===== config.mk =====
export PLATFORM = asap7
export DESIGN_NAME = imem_port_arbiter
export DESIGN_NICKNAME = d
export VERILOG_FILES = /design/src/rtl/imem_port_arbiter.sv
export SDC_FILE = /design/constraint.sdc
export NUM_CORES = 1
export LEC_CHECK = 0
export ABC_AREA = 1
export BUFFER_PORTS_ARGS = -buffer_cell BUFx3_ASAP7_75t_R
export CELL_PAD_IN_SITES_DETAIL_PLACEMENT = 1
export CELL_PAD_IN_SITES_GLOBAL_PLACEMENT = 2
export CORE_ASPECT_RATIO = 0.8
export CORE_MARGIN = 1.5
export CORE_UTILIZATION = 25
export CORNER = TC
export CTS_CLUSTER_SIZE = 12
export DETAILED_ROUTE_END_ITERATION = 7
export PLACE_DENSITY = 0.77
export SKIP_CTS_REPAIR_TIMING = 1
export SLEW_MARGIN = 10
export SYNTH_ARGS = -nofsm -noshare
export SYNTH_HDL_FRONTEND = slang
export SYNTH_SLANG_ARGS = --single-unit
export TNS_END_PERCENT = 50

===== constraint.sdc =====
# times in ps, capacitances in fF
create_clock -name clk -period 227 [get_ports clk]
set_clock_uncertainty 10 [all_clocks]
set_input_delay 11.35 -clock clk [delete_from_list [all_inputs] [get_ports clk]]
set_output_delay 11.35 -clock clk [all_outputs]
set_load 10 [all_outputs]

===== src/rtl/imem_port_arbiter.sv =====
// rtl/imem_port_arbiter.sv - shared memory port arbiter between fetch and data stages
// Data side has fixed priority; a starvation counter forces a fetch grant after STARVE_LIMIT denials.
module imem_port_arbiter #(
  parameter int ADDR_WIDTH   = 32,
  parameter int DATA_WIDTH   = 32,
  parameter int STARVE_LIMIT = 4
) (
  input  logic                    clk,
  input  logic                    reset,
  input  logic                    if_req,
  input  logic [ADDR_WIDTH-1:0]   if_addr,
  output logic                    if_gnt,
  output logic                    if_stall,
  output logic                    if_rvalid,
  output logic [DATA_WIDTH-1:0]   if_rdata,
  input  logic                    d_req,
  input  logic                    d_we,
  input  logic [ADDR_WIDTH-1:0]   d_addr,
  input  logic [DATA_WIDTH-1:0]   d_wdata,
  input  logic [DATA_WIDTH/8-1:0] d_be,
  output logic                    d_gnt,
  output logic                    d_rvalid,
  output logic [DATA_WIDTH-1:0]   d_rdata,
  output logic [ADDR_WIDTH-1:0]   mem_addr,
  output logic                    mem_we,
  output logic [DATA_WIDTH/8-1:0] mem_be,
  output logic [DATA_WIDTH-1:0]   mem_wdata,
  input  logic [DATA_WIDTH-1:0]   mem_rdata
);

  localparam int CW = $clog2(STARVE_LIMIT + 1);
  localparam logic [CW-1:0] LIMIT = CW'(STARVE_LIMIT);

  logic [CW-1:0]         starve_q, starve_d;
  logic                  if_rvalid_q, if_rvalid_d;
  logic [DATA_WIDTH-1:0] if_rdata_q, if_rdata_d;
  logic                  d_rvalid_q, d_rvalid_d;
  logic [DATA_WIDTH-1:0] d_rdata_q, d_rdata_d;
  logic                  forced;

  always_comb begin
    forced = (starve_q == LIMIT) & if_req;
    if_gnt = forced | (if_req & ~d_req);
    d_gnt  = d_req & ~forced;
  end

  assign if_stall  = if_req & ~if_gnt;
  assign mem_addr  = d_gnt ? d_addr : if_addr;
  assign mem_we    = d_gnt & d_we;
  assign mem_be    = (d_gnt & d_we) ? d_be : '0;
  assign mem_wdata = d_wdata;

  always_comb begin
    starve_d = '0;
    if (if_req & ~if_gnt) begin
      starve_d = (starve_q == LIMIT) ? starve_q : starve_q + CW'(1);
    end
    if_rvalid_d = if_gnt;
    if_rdata_d  = if_gnt ? mem_rdata : if_rdata_q;
    d_rvalid_d  = d_gnt;
    // Stores acknowledge with zero data so a stale load value never leaks out.
    d_rdata_d   = d_gnt ? (d_we ? '0 : mem_rdata) : d_rdata_q;
  end

  always_ff @(posedge clk) begin
    if (reset) begin
      starve_q    <= '0;
      if_rvalid_q <= 1'b0;
      if_rdata_q  <= '0;
      d_rvalid_q  <= 1'b0;
      d_rdata_q   <= '0;
    end else begin
      starve_q    <= starve_d;
      if_rvalid_q <= if_rvalid_d;
      if_rdata_q  <= if_rdata_d;
      d_rvalid_q  <= d_rvalid_d;
      d_rdata_q   <= d_rdata_d;
    end
  end

  assign if_rvalid = if_rvalid_q;
  assign if_rdata  = if_rdata_q;
  assign d_rvalid  = d_rvalid_q;
  assign d_rdata   = d_rdata_q;

endmodule


==> flow_summary.json, run 1 <==
{
  "seq_area_frac_synth_pct": 28.51,
  "worstRegToRegCells": 7,
  "fp.dieH_um": 18.03,
  "coreArea_um2": 278.3,
  "cap_violations": 0,
  "wl_m4_um": 261,
  "hold_viol_final": 0,
  "synth_area_per_cell_um2": 0.1240,
  "ff2ff_setup_slack_ps": -17,
  "multi_input_area_um2": 39.75,
  "m2Wirelength_mm": 1.013,
  "wl_m3_um": 932,
  "min_to": "if_rdata[4]",
  "r2r-start": "starve_q[1]",
  "ys_warn_count": 1,
  "yosysUniqueCellTypes": 17,
  "cts_root_buffer": "BUFx4",
  "crit_top_cell": "OAI21x1",
  "grt_pass1_wl_mm": 3.201,
  "hold_depth": 4,
  "period_minus_slack_ps": 300.8,
  "drtAntennaViolNets": 0,
  "die_w_um": 21.79,
  "max_freq_mhz": 3324,
  "grt_usage_pct": 6.584,
  "dieArea_um2": 392.7,
  "path_buf_inv": 2,
  "utilization_pct": 37.39,
  "wl_per_cell_um": 2.361,
  "wirelength_mm": 2.285,
  "area_growth_syn_to_layout_pct": 47.39,
  "clock_path_buffers": 2,
  "overflow": 0,
  "hold_path_class": "input port to flop",
  "crit_path_cell_trace": "NAND2x1, OAI21x1, BUFx10, NAND3x1, OAI21x1, BUFx6f",
  "synth_seq_cells": 69,
  "worstHoldStart": "if_req",
  "grt_max_degree": 26,
  "clkTransAtPathRegs_ps": 25,
  "cts_tree": "done",
  "dr.pass1.iters": 3,
  "cp.depth": 6,
  "port_buffers": 210,
  "final_min_period_over_clock_period_pct": 132.5,
  "worst_slack_ps": -73.80,
  "dpl_worst_slack_ps": -14.85,
  "critPathArrivalTime_ps": 279,
  "synth_fp_nets": 706,
  "p_per_area_mw_per_mm2": 11100,
  "rows": 55,
  "yosysTopAreaCell": "DFFHQNx1",
  "vias_per_cell": 6.130,
  "numCtsBuffers": 9,
  "cp-end-kind": "output pin",
  "power_mw": 1.154,
  "required_ps": 206,
  "power_leakage_nw": 96.25,
  "crit_path_max_incr_delay_ps": 62,
  "ir_drop_uv": 4206,
  "hpwl_mm": 1.700,
  "clk_latency_ps": 63,
  "synth.area.top_cells": "DFFHQNx1, NAND3x1, OAI21x1",
  "stdcell_area_um2": 104.0,
  "start_kind": "flop",
  "crit_fanout": 15,
  "post_dp_cell_area_um2": 90.94,
  "htreeDepth": 3,
  "report.final.slew_viol_count": 0,
  "n_fill_cell": 1682,
  "crit_type": "flop to output pin",
  "synthesis.area_um2": 70.58,
  "crit_family": "buffers and inverters",
  "drtIter0Drc": 62,
  "slew_headroom_pct": 69.15,
  "grt_pass1_vias": 5337,
  "worst_pin_slew_ps": 98.73,
  "setup_viol": 104,
  "gp_congestion": 0.5489,
  "clock-sinks": 69,
  "vias": 5934,
  "status": "finished with violations",
  "drc": 0,
  "r2r-end": "if_rdata[23]",
  "start_util_pct": 25.37,
  "nets": 990,
  "layout-drive-gt1-share_pct": 48.25,
  "io_pins": 275,
  "syn_inst": 569,
  "rsz0062_at_grt": "yes",
  "slowest_stage": "DFFHQNx1",
  "regArea_um2": 20.12,
  "violations": "negative setup slack",
  "antenna_cells": 0,
  "netlist.area_leader.share_pct": 28.51
}
-- layout by cell type, fill, tap and decap left out --
cell type / count
NOR2x2: 3
XOR2x2: 1
BUFx10: 6
NAND3x2: 3
BUFx4: 9
AND3x1: 3
BUFx2: 101
INVx1: 107
NOR3x1: 4
BUFx3: 191
INVx2: 2
INVx3: 2
BUFx6f: 51
NAND2x1: 1
BUFx12f: 3
NAND3x1: 93
BUFx4f: 6
NAND2x2: 1
BUFx24: 2
OAI21x1: 97
DFFHQNx1: 69
NOR2x1: 5
AOI21x1: 65
AND2x2: 33
-- final cells by class --
class	instances	share of cell area, %
clock buffers	15	1.948
clock inverters	1	0.07008
inverters	110	4.681
multi-input cells	309	38.21
flip-flops and latches	69	19.34
well taps	110	3.083
repair buffers	354	32.67
-- kinds of logic after synthesis --
group	share of synthesized area [%]
buf+inv	15.99
xor+xnor	0.2272
simple gates	28.51
compound gates	26.77
flops	28.51
-- layer usage --
metal | global-route usage, % | share of wire [%]
M5 | 1.734 | 3.3
M4 | 4.072 | 11
M2 | 16.30 | 44
M7 | 0 | 0
M6 | 0.1699 | 0.088
M3 | 10.37 | 41
-- worst max-delay path by stage --
stage | start | to | slack [ps]
2_1_floorplan | starve_q[0] | mem_addr[22] | -18
3_3_place_gp | starve_q[1] | d_rdata[11] | -12
3_5_place_dp | starve_q[1] | mem_addr[0] | -15
4_1_cts | starve_q[1] | mem_addr[0] | -89
5_1_grt | starve_q[0] | mem_addr[0] | -91
6_report | starve_q[0] | mem_addr[17] | -74
-- state kept, by name, summed over array words and instances (netlist names) --
signal	flops
starve_q	3
if_rvalid	1
if_rdata	32
d_rdata	32
d_rvalid	1
-- power by group --
group,switching (mW),internal [mW],total [mW]
registers,0.00435,0.377,0.381
logic,0.286,0.180,0.466
clock network,0.137,0.170,0.307
-- Yosys cell counts --
cell type / instances
BUFx6f: 2
AND3x1: 3
INVx1: 109
NOR2x1: 7
NAND3x1: 96
AND2x2: 33
OAI21x1: 97
AOI21x1: 65
XOR2x2: 1
BUFx4f: 4
DFFHQNx1: 69
NAND2x1: 2
INVx3: 1
NOR2x2: 1
NOR3x1: 4
BUFx2: 60
BUFx3: 15
-- per-stage QoR --
step | hold slack, ps | std cells | TNS, ps
finish | 4.694 | 968 | -3449
global route | 2.926 | 968 | -4833
CTS | -41.46 | 864 | -3798
detailed placement | 12.91 | 848 | -913.6
global placement | 12.91 | 848 | -737.2
floorplan | 13.50 | 569 | -527.3
-- worst reg2reg max path: stages (launching register included) --
cell,delay (ps)
DFFHQNx1,63
NAND2x1,14
OAI21x1,28
BUFx6f,34
BUFx3,25
BUFx6f,24
NAND3x1,21
AOI21x1,13
(Power assumes the default switching activity.)
==> run 2: changes to the inputs <==
- SETUP_SLACK_MARGIN: unset -> 50.0
==> run 2 against run 1 <==
- the flow finishes with violations (negative hold slack, negative setup slack)
- routed wire length is 7.4% higher
- first-iteration DRC count decreased by 6.5%
- sequential share of layout area fell by 1.8 points
- setup slack worse by 6.4 ps
- non-clock buffer count grew 21
- hold slack worse by 5.0 ps
- die area did not move
- global-route usage shrank 0.082 points
- sequential cell count unchanged
- cell count increased by 2.2%
==> flow_summary.json, run 2 (synthesis gave the netlist of run 1 again) <==
{
  "worst_slack_ps": -80.20,
  "vias": 6190,
  "period_minus_slack_ps": 307.2,
  "report.final.slew_viol_count": 0,
  "p_per_area_mw_per_mm2": 10560,
  "cts_tree": "done",
  "overflow": 0,
  "grt_max_degree": 38,
  "drtIter0Drc": 58,
  "final_cells": 989,
  "slew_headroom_pct": 58.98,
  "crit_type": "flop to output pin",
  "dieArea_um2": 392.7,
  "worstHoldStart": "d_req",
  "wl_per_cell_um": 2.481,
  "max_freq_mhz": 3255,
  "cts_root_buffer": "BUFx4",
  "gp_congestion": 0.5483,
  "crit_path_cell_trace": "AND2x2, AOI21x1, NOR2x2, BUFx6f, OAI21x1, BUFx4f",
  "status": "finished with violations",
  "rows": 55,
  "slowest_stage": "DFFHQNx1",
  "ir_drop_uv": 3466,
  "coreArea_um2": 278.3,
  "cp-end-kind": "output pin",
  "post_dp_cell_area_um2": 90.91,
  "area_growth_syn_to_layout_pct": 62.18,
  "wl_m3_mm": 1.055,
  "crit_path_max_incr_delay_ps": 65,
  "path_buf_inv": 2,
  "placed_cells": 849,
  "min_to": "d_rdata[0]",
  "hpwl_mm": 1.677,
  "final_min_period_over_clock_period_pct": 135.3,
  "die_w_um": 21.79,
  "critPathArrivalTime_ps": 286,
  "violations": "negative hold slack, negative setup slack",
  "setup_viol": 105,
  "grt_usage_pct": 6.502,
  "crit_family": "flip-flops",
  "ff2ff_setup_slack_ps": -63,
  "cap_violations": 0,
  "numCtsBuffers": 9,
  "final_cell_mix": "BUFx3, BUFx2, OAI21x1",
  "r2r-end": "if_rdata[11]",
  "required_ps": 206,
  "clock_path_buffers": 2,
  "grt_pass1_vias": 5316,
  "fp.dieH_um": 18.03,
  "m2Wirelength_mm": 1.068,
  "mostFrequentLayoutCell": "BUFx3",
  "hold_viol_final": 2,
  "whs_ps": -0.3200,
  "wl_m4_um": 249,
  "port_buffers": 210,
  "start_kind": "flop",
  "power_leakage_nw": 114.4,
  "regArea_um2": 20.12,
  "rsz0062_at_grt": "yes",
  "layout-drive-gt1-share_pct": 57.45,
  "n_fill_cell": 1674,
  "start_util_pct": 25.37,
  "htreeDepth": 3,
  "worstRegToRegCells": 10,
  "vias_per_cell": 6.259,
  "dr.pass1.iters": 3,
  "nets": 1011,
  "grt_pass1_wl_mm": 3.184,
  "io_pins": 275,
  "worst_pin_slew_ps": 131.3,
  "hold_path_class": "input port to flop",
  "drtAntennaViolNets": 0,
  "antenna_cells": 0,
  "wirelength_mm": 2.454,
  "crit_fanout": 14,
  "drc": 0,
  "clock-sinks": 69,
  "r2r-start": "starve_q[1]",
  "clk_latency_ps": 64,
  "multi_input_area_um2": 42.24,
  "hold_depth": 5,
  "clkTransAtPathRegs_ps": 26,
  "stdcell_area_um2": 114.5,
  "power_mw": 1.209,
  "utilization_pct": 41.14
}
## run 2: worst max path at each step
stage | from | end | depth (start not counted)
2_1_floorplan | starve_q[0] | mem_addr[22] | 6
4_1_cts | starve_q[0] | mem_be[3] | 6
3_5_place_dp | starve_q[0] | mem_be[3] | 6
5_1_grt | starve_q[1] | mem_addr[22] | 6
3_3_place_gp | starve_q[0] | mem_be[3] | 6
6_report | starve_q[1] | mem_addr[22] | 6
## run 2: layer usage
| layer | up-vias | part of all wire, % | global-route usage, % |
|---|---|---|---|
| M1 | 2377 | - | - |
| M2 | 3335 | 44 | 16.23 |
| M3 | 337 | 43 | 10.63 |
| M4 | 119 | 10 | 3.556 |
| M5 | 22 | 3.2 | 1.527 |
| M6 | 0 | 0.081 | 0.1699 |
| M7 | - | 0 | 0 |
## run 2: cell type report
type	count	area share [%]
Multi-Input combinational cell	309	36.90
Timing Repair Buffer	375	35.96
Sequential cell	69	17.58
Inverter	110	4.904
Tap cell	110	2.802
Clock buffer	13	1.643
Clock inverter	3	0.2165
## run 2: tightest hold or removal path: cells and delay by family
| kind | cells | cell delay [ps] |
|---|---|---|
| buffers and inverters | 2 | 40 |
| AND/OR/NAND/NOR | 1 | 14 |
| AO/OA/AOI/OAI | 2 | 24 |
## run 2: metrics by stage
| step | setup slack (ps) | setup TNS, ps |
|---|---|---|
| after floorplan | -18.39 | -519.6 |
| after global placement | -18.08 | -1097 |
| after detailed placement | -22.70 | -1325 |
| after CTS | -96.45 | -4305 |
| after global routing | -95.84 | -6757 |
| final | -80.20 | -5540 |
## run 2: power by group
part | internal, mW | switching, mW | leakage (nW)
Clock | 0.166 | 0.147 | 2.82
Sequential | 0.377 | 0.00713 | 15.4
Combinational | 0.209 | 0.303 | 96.2
==> run 3: changes to the inputs <==
- BUFFER_PORTS_ARGS: -buffer_cell BUFx3_ASAP7_75t_R -> -buffer_cell BUFx2_ASAP7_75t_R
==> run 3 against run 2 <==
- register-to-register slack better by 14 ps
- maximum frequency increased by 0.32%
- die area is the same
- utilization fell by 1.7 points
- non-clock buffer count shrank 1
- the run ends with negative setup slack unresolved
- cell count fell by 0.10%
- power decreased by 3.1%
- via count is 2.1% lower
- setup slack gained 0.99 ps
- design area down 4.0%
==> flow_summary.json, run 3 (synthesis gave the netlist of run 1 again) <==
{
  "rsz0062_at_grt": "yes",
  "layout-drive-gt1-share_pct": 54.67,
  "hold_viol_final": 0,
  "wl_m3_mm": 1.004,
  "cp-end-kind": "output pin",
  "post_dp_cell_area_um2": 87.36,
  "critPathArrivalTime_ps": 285,
  "clock-sinks": 69,
  "worst_pin_slew_ps": 170.3,
  "required_ps": 206,
  "start_util_pct": 25.37,
  "clkTransAtPathRegs_ps": 25,
  "wirelength_mm": 2.390,
  "numCtsBuffers": 9,
  "dieArea_um2": 392.7,
  "drc": 0,
  "n_fill_cell": 1693,
  "overflow": 0,
  "wl_m4_um": 232,
  "report.final.slew_viol_count": 0,
  "hold_path_class": "input port to flop",
  "worst_slack_ps": -79.21,
  "p_per_area_mw_per_mm2": 10660,
  "p_sw_uw": 450.9,
  "cts_tree": "done",
  "grt_usage_pct": 6.433,
  "clock_path_buffers": 2,
  "mostFrequentLayoutCell": "BUFx2",
  "period_minus_slack_ps": 306.2,
  "worstRegToRegCells": 9,
  "nets": 1010,
  "rows": 55,
  "crit_family": "flip-flops",
  "cp.depth": 6,
  "antenna_cells": 0,
  "dr.pass1.iters": 2,
  "slew_headroom_pct": 46.77,
  "stdcell_area_um2": 109.9,
  "p_sw_share_pct": 38.49,
  "ff2ff_setup_slack_ps": -49,
  "r2r-end": "if_rdata[2]",
  "vias_per_cell": 6.137,
  "cts_root_buffer": "BUFx4",
  "endpoint": "mem_addr[22]",
  "cap_violations": 0,
  "max_freq_mhz": 3266,
  "slowest_stage": "DFFHQNx1",
  "power_frac_clock_pct": 25.7,
  "r2r-start": "starve_q[0]",
  "setup_viol": 104,
  "m2Wirelength_mm": 1.076,
  "area_growth_syn_to_layout_pct": 55.65,
  "drtAntennaViolNets": 0,
  "whs_ps": 0.4828,
  "crit_path_max_incr_delay_ps": 65,
  "seq_power_share_pct": 32.7,
  "grt_pass1_wl_mm": 3.134,
  "violations": "negative setup slack",
  "intPower_uw": 720.6,
  "crit_fanout": 15,
  "power_leakage_nw": 105.5,
  "htreeDepth": 3,
  "gp_congestion": 0.5433,
  "status": "finished with violations",
  "pwr-share-comb_pct": 41.6,
  "vias": 6063,
  "port_buffers": 210,
  "grt_pass1_vias": 5178,
  "hpwl_mm": 1.648,
  "clk_latency_ps": 63,
  "grt_max_degree": 47,
  "final_cell_mix": "BUFx2, OAI21x1, NAND3x1",
  "path_buf_inv": 2,
  "crit_path_cell_trace": "AND2x2, AOI21x1, NOR2x2, BUFx6f, OAI21x1, BUFx4f",
  "crit_start": "starve_q[0]",
  "start_kind": "flop",
  "final_min_period_over_clock_period_pct": 134.9,
  "ir_drop_uv": 2400,
  "wl_per_cell_um": 2.419,
  "fp.dieH_um": 18.03,
  "drtIter0Drc": 86,
  "die_w_um": 21.79,
  "crit_type": "flop to output pin",
  "io_pins": 275,
  "coreArea_um2": 278.3,
  "fin_tns_setup_ps": -4965
}
[run 3: cell types whose count changed in the layout (fill, tap and decap cells not counted), moves of 2 or more]
cell | before | now
BUFx12f | 20 | 18
INVx2 | 53 | 40
BUFx3 | 135 | 27
BUFx6f | 83 | 79
BUFx2 | 99 | 228
NAND3x1 | 74 | 84
NAND3x2 | 22 | 12
BUFx4f | 36 | 20
INVx1 | 56 | 69
[run 3: metal layers]
layer / vias up / track usage, % / share of wire, %
M1: 2381 / - / -
M2: 3224 / 15.81 / 45
M3: 322 / 10.72 / 42
M4: 114 / 3.643 / 9.7
M5: 22 / 1.393 / 3.1
M6: 0 / 0.1699 / 0.084
M7: - / 0 / 0
[run 3: how the worst min path moves through the flow]
| stage | start | to | slack [ps] | cells after the start |
|---|---|---|---|---|
| global placement | d_wdata[15] | mem_wdata[15] | 13 | 0 |
| detailed placement | d_wdata[15] | mem_wdata[15] | 13 | 0 |
| CTS | mem_rdata[29] | if_rdata[29] | -40 | 3 |
| floorplan | mem_rdata[31] | if_rdata[31] | 14 | 2 |
| finish | if_req | if_rdata[30] | 0.5 | 5 |
| global route | if_req | if_rdata[30] | 0.8 | 5 |
[run 3: metrics by stage]
| stage | util (%) | worst slack, ps | std cells | power, mW |
|---|---|---|---|---|
| after floorplan | - | -18.39 | 569 | 0.7261 |
| after global placement | 31.40 | -17.91 | 846 | 0.7802 |
| after detailed placement | 31.40 | -21.53 | 846 | 0.7805 |
| after CTS | 32.12 | -94.52 | 862 | 1.074 |
| after global routing | 39.48 | -93.15 | 988 | 1.209 |
| final | 39.48 | -79.21 | 988 | 1.172 |
[run 3: layout make-up]
class	count	area [um^2]	area share (%)
timing repair buffer	374	38.21	34.78
clock inverter	3	0.2770	0.2522
clock buffer	13	1.750	1.593
inverter	110	5.424	4.937
multi-input combinational	309	40.87	37.20
tap	110	3.208	2.920
sequential	69	20.12	18.31
[run 3: power by group through the flow]
stage	clock, mW	sequential, mW	combinational, mW
floorplan	0	0.396	0.331
global placement	0	0.396	0.384
detailed placement	0	0.396	0.384
CTS	0.307	0.381	0.385
global route	0.320	0.383	0.505
finish	0.301	0.383	0.487
[run 3: worst min-delay path, stage by stage]
cell and delay (ps):
BUFx2 21, INVx2 10, BUFx3 23, OAI21x1 15, AOI21x1 8
